## config.mk

```make
export PLATFORM = ihp-sg13g2
export DESIGN_NAME = alu_share_arbiter
export DESIGN_NICKNAME = d
export VERILOG_FILES = /design/src/rtl/alu_share_arbiter.sv
export SDC_FILE = /design/constraint.sdc
export NUM_CORES = 1
export LEC_CHECK = 0
export ABC_CLOCK_PERIOD_IN_PS = 3300
export BUFFER_PORTS_ARGS = -buffer_cell sg13g2_buf_2
export CORE_MARGIN = 35
export CORE_UTILIZATION = 54
export CTS_CLUSTER_DIAMETER = 40
export CTS_CLUSTER_SIZE = 8
export DETAILED_ROUTE_END_ITERATION = 10
export GPL_ROUTABILITY_DRIVEN = 0
export PLACE_DENSITY_LB_ADDON = 0.08
export SYNTH_ARGS = -nofsm -noshare
export SYNTH_HDL_FRONTEND = slang
export SYNTH_SLANG_ARGS = --single-unit
```

## constraint.sdc

```tcl
create_clock -name clk -period 3.3 [get_ports clk]
set_input_delay 0.33 -clock clk [delete_from_list [all_inputs] [get_ports clk]]
set_output_delay 0.33 -clock clk [all_outputs]
set_load 0.01 [all_outputs]
```

## src/rtl/alu_share_arbiter.sv

```systemverilog
// Shares one external arithmetic unit between two requesters using a round-robin
// req/ack arbiter, returning registered results with per-requester valid pulses.
module alu_share_arbiter #(
    parameter int CNT_W = 16
) (
    input  logic             clk,
    input  logic             reset,
    input  logic             req0,
    input  logic [2:0]       op0,
    input  logic [31:0]      a0,
    input  logic [31:0]      b0,
    output logic             ack0,
    input  logic             req1,
    input  logic [2:0]       op1,
    input  logic [31:0]      a1,
    input  logic [31:0]      b1,
    output logic             ack1,
    output logic [2:0]       alu_opcode,
    output logic [31:0]      alu_a,
    output logic [31:0]      alu_b,
    input  logic [31:0]      alu_out,
    output logic [31:0]      rsp_data,
    output logic             rsp_valid0,
    output logic             rsp_valid1,
    output logic             busy,
    output logic [CNT_W-1:0] grant_cnt0,
    output logic [CNT_W-1:0] grant_cnt1
);

    typedef enum logic [1:0] {
        IDLE  = 2'd0,
        ISSUE = 2'd1,
        RESP  = 2'd2
    } state_t;

    state_t state;
    logic   last_grant;
    logic   owner;
    logic   win_valid;
    logic   winner;

    function automatic logic [CNT_W-1:0] sat_inc(input logic [CNT_W-1:0] cnt);
        if (&cnt) begin
            return cnt;
        end
        return cnt + 1'b1;
    endfunction

    // Arbitration is only open in IDLE and in the RESP window; on a tie the
    // requester that did not win last time gets the unit.
    always_comb begin
        win_valid = 1'b0;
        winner    = 1'b0;
        if ((state == IDLE) || (state == RESP)) begin
            if (req0 && req1) begin
                win_valid = 1'b1;
                winner    = ~last_grant;
            end else if (req0) begin
                win_valid = 1'b1;
                winner    = 1'b0;
            end else if (req1) begin
                win_valid = 1'b1;
                winner    = 1'b1;
            end
        end
    end

    always_ff @(posedge clk) begin
        if (reset) begin
            state      <= IDLE;
            last_grant <= 1'b1;
            owner      <= 1'b0;
            ack0       <= 1'b0;
            ack1       <= 1'b0;
            rsp_valid0 <= 1'b0;
            rsp_valid1 <= 1'b0;
            rsp_data   <= 32'd0;
            alu_opcode <= 3'd0;
            alu_a      <= 32'd0;
            alu_b      <= 32'd0;
            busy       <= 1'b0;
            grant_cnt0 <= '0;
            grant_cnt1 <= '0;
        end else begin
            ack0       <= 1'b0;
            ack1       <= 1'b0;
            rsp_valid0 <= 1'b0;
            rsp_valid1 <= 1'b0;
            case (state)
                IDLE, RESP: begin
                    if (win_valid) begin
                        state      <= ISSUE;
                        busy       <= 1'b1;
                        last_grant <= winner;
                        owner      <= winner;
                        if (winner) begin
                            alu_opcode <= op1;
                            alu_a      <= a1;
                            alu_b      <= b1;
                            ack1       <= 1'b1;
                            grant_cnt1 <= sat_inc(grant_cnt1);
                        end else begin
                            alu_opcode <= op0;
                            alu_a      <= a0;
                            alu_b      <= b0;
                            ack0       <= 1'b1;
                            grant_cnt0 <= sat_inc(grant_cnt0);
                        end
                    end else begin
                        state <= IDLE;
                        busy  <= 1'b0;
                    end
                end
                ISSUE: begin
                    // The shared unit is combinational; capture its result now.
                    rsp_data   <= alu_out;
                    rsp_valid0 <= ~owner;
                    rsp_valid1 <= owner;
                    state      <= RESP;
                    busy       <= 1'b1;
                end
                default: begin
                    state <= IDLE;
                    busy  <= 1'b0;
                end
            endcase
        end
    end

endmodule

```

==> results of run 1 <==
[metrics by stage]
stage,hold slack (ns),instance area [um2],instances
5_1_grt,0.109,18100,1330
3_3_place_gp,0.263,16600,1269
6_report,0.137,18100,1330
3_5_place_dp,0.279,16600,1269
4_1_cts,0.108,18100,1330
2_1_floorplan,0.249,13700,947
[worst max-delay path: cells and delay by family, from the launching register on]
family	cells	cell delay (ns)
buf+inv	5	0.78
compound gates	2	0.23
simple gates	1	0.13
flops	1	0.21
[synth_stat cells (4+ instances only)]
library cell / count
o21ai_1: 11
and2_1: 8
nand4_1: 9
or3_1: 70
nor2_1: 157
and3_1: 4
a21oi_1: 116
nor4_1: 9
dfrbpq_1: 140
nor2b_1: 7
or2_1: 5
nand2_1: 151
nor3_1: 10
inv_1: 9
nand3_1: 13
buf_1: 50
buf_2: 7
xnor2_1: 7
[area by class of cell]
class                   count  area (um2)  area share
clock buffers              49        1500      0.0829
clock inverters            12        65.3     0.00360
inverters                   9        49.0     0.00270
multi-input cells         598        5320       0.293
flip-flops and latches    140        6860       0.378
tie cells                 140        1020      0.0560
repair buffers            382        3330       0.183
[worst paths after layout]
kind / from / endpoint
setup reg to reg: state[0]$_SDFF_PP0_ / alu_a[3]$_SDFFE_PP0P_
setup / recovery: state[0]$_SDFF_PP0_ / alu_a[3]$_SDFFE_PP0P_
hold reg to reg: alu_a[19]$_SDFFE_PP0P_ / alu_a[19]$_SDFFE_PP0P_
hold / removal: alu_out[13] / rsp_data[13]$_SDFFE_PP0P_
[kinds of logic (layout without fill, tap and decap cells)]
group                     after synthesis  count (layout)  synth area share
muxes                                   2               2           0.00285
and+or+nand+nor                       457             457             0.311
other                                   1             140          0.000570
DFF                                   140             140             0.539
xor gates and xnor gates                9               9            0.0103
AOI/OAI and AO/OA                     130             130            0.0938
buffers and inverters                  69             452            0.0429
[flip-flops by register name (all words and copies together), names as in the netlist]
name,cells
rsp_data,32
ack1,1
state,2
alu_b,32
grant_cnt0,16
alu_opcode,3
ack0,1
alu_a,32
last_grant,1
grant_cnt1,16
owner,1
rsp_valid0,1
busy,1
rsp_valid1,1
[per-layer routing]
metal   wire length (um)  vias to the layer above
Metal4               570                        2
Metal1                 -                     3698
Metal3             17200                      135
Metal2             21100                     3231
Metal5                 1                        -
[where the power goes]
| part | switching [mW] | internal (mW) |
|---|---|---|
| Sequential | 0.0344 | 2.42 |
| Combinational | 0.249 | 0.190 |
| Clock | 0.624 | 1.45 |
==> flow_metrics.tcl, run 1 <==
set metrics [dict create \
    status "finished, violations left" \
    violations "max-fanout violations" \
    place_ws_ns 1.54 \
    metal4_usage 0 \
    critPathLaunchType "flip-flop" \
    post-route-min-period_ns 1.48 \
    cts_root_buf "buf_8" \
    drc 0 \
    cts_setup_buffers 0 \
    worstMarginPinSlew_ns 0.421 \
    skew_ns 0.00514 \
    cts-resized-gates 0 \
    fmax_mhz 673 \
    antenna_found_initial 0 \
    yosysTopAreaCell "dfrbpq_1" \
    final_util 0.804 \
    layout_commonest_cell "buf_2" \
    crit_fanout 8 \
    metal3_usage 0.160 \
    total_power_mw 4.96 \
    cts_buffer_depth 3 \
    overflow 0 \
    antenna_cells 0 \
    vias 7066 \
    htree_levels 5 \
    avgViaCountPerCell 5.31 \
    die-area_mm2 0.0500 \
    rsz0062_at_grt "false" \
    synth_cells 808 \
    cts_tree "built" \
    ys_ff_latch 140 \
    ys_dominant_reg_cell "dfrbpq_1" \
    slowest_delay_ns 0.22 \
    dieWidth_um 224 \
    max_slew_margin 0.832 \
    mostFrequentLayoutCells "305 x buf_2, 157 x nor2_1, 151 x nand2_1" \
    drtAntennaViolNets 0 \
    min_path_type "in -> reg" \
    grt_pass1_wl_um 56100 \
    dr.pass1.iters 4 \
    grt_usage 0.0999 \
    tap-cell-count 0 \
    min_path_cells 3 \
    drv_slew 0 \
    yosys.cell_types.count 33 \
    crit_type "reg -> reg" \
    p_per_area_mw_per_mm2 274 \
    ys_warn_count 1 \
    avgSynthCellArea_um2 15.8 \
    r2r_cells 8 \
    path_clk_slew_ns 0.03 \
    clk_latency_ns 0.36 \
    nets 1490 \
    cts_hold_buf 0 \
    pin_count 306 \
    crit_path_cell_trace "inv_1 > o21ai_1 > buf_1 > buf_1 > buf_1 > buf_1 > or3_1 > a21oi_1" \
    setup_tns_ns 0 \
    n_fill_cell 968 \
    worstPathRequired_ns 3.54 \
    drtIter0Drc 409 \
    timing.final.ws_setup_ns 1.82 \
    metal2_usage 0.249 \
    grt_max_degree 17 \
    min_period_over_period 0.450 \
    dp_hpwl_um 32100 \
    hold_viol_final 0 \
    synth.area.top_cells "dfrbpq_1 54%, nor2_1 8.9%, nand2_1 8.6%" \
    reg2reg_slack_ns 1.82 \
    first_global_vias 7038 \
    io_buffers 305 \
    routedWlPerCell_um 29.2 \
    start_util 0.564 \
    p_leak_nw 398 \
    drt-total-wl_um 38900 \
    top_usage_layer "Metal2" \
    cp.arrival_ns 1.73 \
    cp_slowest_cell "buf_1" \
    row_count 39 \
    cts_buffers 49 \
    synth_top_area_frac 0.539 \
    cap_viol_max_count 0 \
    drive_above_1_share 0.271 \
    seq_area_frac_synth 0.539 \
    setup_viol 0 \
    cts.sinks 140 \
    drv_fanout 1 \
    synthToLayoutAreaGrowth_pct 42.5 \
    syn_area_mm2 0.0127 \
    core_mm2 0.0226 \
    fp.dieH_um 224 \
    crit_top_cell "buf_1" \
    crit_path_end_kind "flip-flop" \
    ir_drop_uv 6100 \
]
Power figures use the tool's default switching activity.
==> inputs of run 2 (changes only) <==
Settings changed: ABC_CLOCK_PERIOD_IN_PS 3300 to 1500, CORE_UTILIZATION 54 to 50.
Clock period 3.3 ns to 1.5 ns, I/O delays scaled along.
==> run 2 against run 1 <==
The run still ends with max-fanout violations unresolved; worst hold slack worse by 0.082 ns; via count up 5.9%; non-clock buffer count up 58; worst setup slack worse by 1.7 ns; utilization down 3.6 points; register-to-register slack worse by 1.7 ns; maximum frequency up 10%; count of clock-buffer cells in the layout unchanged; largest cell class unchanged; largest power group unchanged.
==> flow_metrics.tcl, run 2 (synthesis gave the netlist of run 1 again) <==
set metrics [dict create \
    status "finished, violations left" \
    violations "max-fanout violations" \
    synthToLayoutAreaGrowth_pct 48.8 \
    worstPathRequired_ns 1.73 \
    slowest_delay_ns 0.37 \
    drive_above_1_share 0.267 \
    cts_tree "built" \
    metal2Wirelength_um 22300 \
    crit_type "reg -> reg" \
    skew_ns 0.0102 \
    antenna_cells 0 \
    grt_pass1_wl_um 59900 \
    drtIter0Drc 427 \
    final_util 0.767 \
    critPathLaunchType "flip-flop" \
    ir_drop_uv 10800 \
    nets 1548 \
    dieWidth_um 230 \
    crit_fanout 5 \
    cts_root_buf "buf_8" \
    hold_viol_final 0 \
    min_path_type "in -> reg" \
    drv_fanout 1 \
    io_buffers 305 \
    post-route-min-period_ns 1.34 \
    cp.arrival_ns 1.58 \
    crit_path_cell_trace "nand3_1 > or2_1 > nor4_1 > nand2_1 > a21oi_1" \
    dp_hpwl_um 32100 \
    max_slew_margin 0.837 \
    setup_tns_ns 0 \
    cap_viol_max_count 0 \
    first_global_vias 7559 \
    min_period_over_period 0.896 \
    p_per_area_mw_per_mm2 584 \
    cts_buffer_depth 3 \
    antenna_found_initial 0 \
    drc 0 \
    cts_buffers 49 \
    routedWlPerCell_um 30.3 \
    die-area_mm2 0.0527 \
    timing.final.ws_setup_ns 0.156 \
    cts.sinks 140 \
    crit_path_end_kind "flip-flop" \
    finalHoldWorstSlack_ns 0.0553 \
    p_leak_nw 491 \
    grt_max_degree 17 \
    dr.pass1.iters 4 \
    start_util 0.516 \
    overflow 0 \
    n_fill_cell 1096 \
    drtAntennaViolNets 0 \
    grt_usage 0.104 \
    fp.dieH_um 230 \
    clk_latency_ns 0.37 \
    setup_viol 0 \
    wl_metal4_um 1650 \
    tap-cell-count 0 \
    pin_count 306 \
    core_mm2 0.0247 \
    drv_slew 0 \
    layout_commonest_cell "buf_2" \
    avgViaCountPerCell 5.39 \
    vias 7486 \
    rsz0062_at_grt "false" \
    cts_setup_buffers 0 \
    htree_levels 5 \
    wl_metal3_um 18100 \
    drt-total-wl_um 42100 \
    mostFrequentLayoutCells "309 x buf_2, 157 x nor2_1, 151 x nand2_1" \
    place_ws_ns 0.158 \
    reg_top3 "alu_a x32, alu_b x32, rsp_data x32" \
    worstMarginPinSlew_ns 0.408 \
    total_power_mw 11.1 \
    row_count 41 \
    path_clk_slew_ns 0.02 \
    fmax_mhz 744 \
    cp_slowest_cell "nor4_1" \
]
-- run 2: cell count changes in the layout (fill, tap and decap cells not counted) --
| cell | previous run | this run |
|---|---|---|
| buf_2 | 305 | 309 |
| dlygate4sd3_1 | 0 | 33 |
| buf_4 | 0 | 2 |
| buf_8 | 33 | 37 |
| buf_1 | 77 | 92 |
-- run 2: report_power, final --
part / switching, mW / internal [mW]
registers: 0.0771 / 5.32
clock network: 1.41 / 3.18
logic: 0.584 / 0.493
-- run 2: layer usage --
metal / track usage / part of all wire / vias to the layer above
Metal5: 0 / 0.00014 / -
Metal4: 0.00429 / 0.039 / 2
Metal3: 0.158 / 0.43 / 216
Metal2: 0.266 / 0.53 / 3458
Metal1: - / - / 3810
-- run 2: critical path: cells and delay by family, from the launching register on --
family             cells  cell delay [ns]
DFF                    1             0.23
and+or+nand+nor        4             0.88
AOI/OAI and AO/OA      1             0.11
-- run 2: cell type report --
type,count,area (um2),area share
Clock buffer,49,1500,0.0794
Clock inverter,12,65.3,0.00345
Inverter,9,49.0,0.00259
Multi-Input combinational cell,598,5320,0.281
Sequential cell,140,6860,0.362
Tie cell,140,1020,0.0536
Timing Repair Buffer,440,4130,0.218
-- run 2: repair_timing --
action / in CTS / in global routing
hold buffers: 33 / 0
resized for setup: 0 / 0
endpoints found under the hold margin: 34 / 0
-- run 2: final timing paths --
path	from	end	slack [ns]	cells past startpoint
max	grant_cnt0[0]$_SDFFE_PP0P_	grant_cnt0[15]$_SDFFE_PP0P_	0.16	5
min	a0[7]	alu_a[7]$_SDFFE_PP0P_	0.06	4
max reg2reg	grant_cnt0[0]$_SDFFE_PP0P_	grant_cnt0[15]$_SDFFE_PP0P_	0.16	5
min reg2reg	alu_a[29]$_SDFFE_PP0P_	alu_a[29]$_SDFFE_PP0P_	0.29	2
-- run 2: stage by stage --
stage | cells | area, um2
after floorplan | 947 | 13700
after global placement | 1294 | 16800
after detailed placement | 1294 | 16800
after CTS | 1388 | 18900
after global routing | 1388 | 18900
final | 1388 | 18900
==> inputs of run 3 (changes only) <==
Settings changed: RECOVER_POWER from default to 100.
==> run 3 against run 2 <==
The flow still finishes with violations (max-fanout violations); routed wire length fell by 0.37%; critical path depth unchanged; worst hold slack about the same; power down 0.58%; critical endpoint unchanged.
==> flow_metrics.tcl, run 3 (synthesis gave the netlist of run 1 again) <==
set metrics [dict create \
    avgViaCountPerCell 5.35 \
    post-route-min-period_ns 1.34 \
    antenna_found_initial 0 \
    grt_usage 0.104 \
    crit_type "reg -> reg" \
    routedWlPerCell_um 30.2 \
    skew_ns 0.00972 \
    min_path_type "in -> reg" \
    vias 7432 \
    cp_slowest_cell "nor4_1" \
    grt_max_degree 17 \
    nets 1548 \
    first_global_vias 7559 \
    crit_fanout 5 \
    slowest_delay_ns 0.37 \
    crit_path_cell_trace "nand3_1 > or2_1 > nor4_1 > nand2_1 > a21oi_1" \
    cts_buffers 49 \
    overflow 0 \
    worstMarginPinSlew_ns 0.467 \
    synthToLayoutAreaGrowth_pct 46.1 \
    drtIter0Drc 372 \
    p_leak_nw 487 \
    p_sw_frac 0.187 \
    tap-cell-count 0 \
    violations "max-fanout violations" \
    reg2reg_slack_ns 0.16 \
    min_path_cells 4 \
    io_buffers 305 \
    cap_viol_max_count 0 \
    setup_tns_ns 0 \
    multi_input_area_mm2 0.00531 \
    layout_commonest_cell "buf_1" \
    fmax_mhz 746 \
    seqPwrFrac 0.491 \
    ir_drop_uv 9230 \
    wl_metal4_um 1560 \
    die-area_mm2 0.0527 \
    cts_root_buf "buf_8" \
    intPower_mw 8.94 \
    clk_latency_ns 0.37 \
    dp_hpwl_um 32100 \
    mostFrequentLayoutCells "238 x buf_1, 169 x buf_2, 157 x nor2_1" \
    cts_buffer_depth 3 \
    crit_path_end_kind "flip-flop" \
    drt-total-wl_um 41900 \
    wl_metal3_um 18100 \
    hold_viol_final 0 \
    cts_setup_buffers 0 \
    r2r_cells 5 \
    min_period_over_period 0.894 \
    total_power_mw 11.0 \
    drv_slew 0 \
    p_per_area_mw_per_mm2 592 \
    worstPathRequired_ns 1.73 \
    cts.sinks 140 \
    clockPowerShare 0.417 \
    drtAntennaViolNets 0 \
    register_area_mm2 0.00686 \
    drv_fanout 1 \
    cts_tree "built" \
    row_count 41 \
    path_clk_slew_ns 0.03 \
    switching_power_mw 2.06 \
    status "finished, violations left" \
    highest_layer "Metal4" \
    drc 0 \
    htree_levels 5 \
    pwr-share-comb 0.092 \
    dr.pass1.iters 4 \
    core_mm2 0.0247 \
    reg_top3 "alu_a x32, alu_b x32, rsp_data x32" \
    max_slew_margin 0.814 \
    setup_viol 0 \
    cp.arrival_ns 1.57 \
    metal2Wirelength_um 22300 \
    grt_pass1_wl_um 59900 \
    dieWidth_um 230 \
    rsz0062_at_grt "false" \
    antenna_cells 0 \
    drive_above_1_share 0.161 \
    pin_count 306 \
    start_util 0.516 \
    critPathLaunchType "flip-flop" \
    fp.dieH_um 230 \
    n_fill_cell 1200 \
]
run 3: per-layer routing:
metal	global-route usage	vias up
Metal2	0.266	3421
Metal1	-	3810
Metal4	0.00429	0
Metal3	0.158	201
Metal5	0	-
run 3: cell type report:
type,instances,area share
timing repair buffer,440,0.204
multi-input combinational,598,0.285
inverter,9,0.00263
clock buffer,49,0.0809
tie,140,0.0546
sequential,140,0.369
clock inverter,12,0.00351
run 3: power groups by stage:
stage               combinational [mW]  clock [mW]  sequential [mW]
floorplan                        0.424           0             5.47
global placement                 0.979           0             5.43
detailed placement               0.988           0             5.44
CTS                               1.05        4.57             5.40
global route                      1.12        4.80             5.41
finish                            1.01        4.59             5.40
run 3: through the flow:
stage               worst slack [ns]  hold WS (ns)  cell area, um2  cells  utilization
floorplan                      0.273         0.249           13700    947            -
detailed placement             0.158         0.285           16800   1294        0.682
global placement               0.204         0.276           16800   1294        0.682
global route                  0.0211        0.0344           18600   1388        0.753
finish                         0.160        0.0552           18600   1388        0.753
CTS                            0.155        0.0254           18900   1388        0.767
run 3: path summary, 6_finish.rpt:
check | end | start
setup / recovery | grant_cnt0[15]$_SDFFE_PP0P_ | grant_cnt0[0]$_SDFFE_PP0P_
hold / removal | alu_a[5]$_SDFFE_PP0P_ | a0[5]
setup reg to reg | grant_cnt0[15]$_SDFFE_PP0P_ | grant_cnt0[0]$_SDFFE_PP0P_
hold reg to reg | alu_a[29]$_SDFFE_PP0P_ | alu_a[29]$_SDFFE_PP0P_
run 3: repair_timing:
item,4_1_cts,5_1_grt
hold endpoints to repair,34,0
endpoints found under the setup margin,0,0
resized for setup,0,0
hold buffers,33,0
run 3: critical path, delay by kind of cell (launching register included):
family | cells | cell delay [ns]
AOI/OAI and AO/OA | 1 | 0.11
and+or+nand+nor | 4 | 0.87
DFF | 1 | 0.22
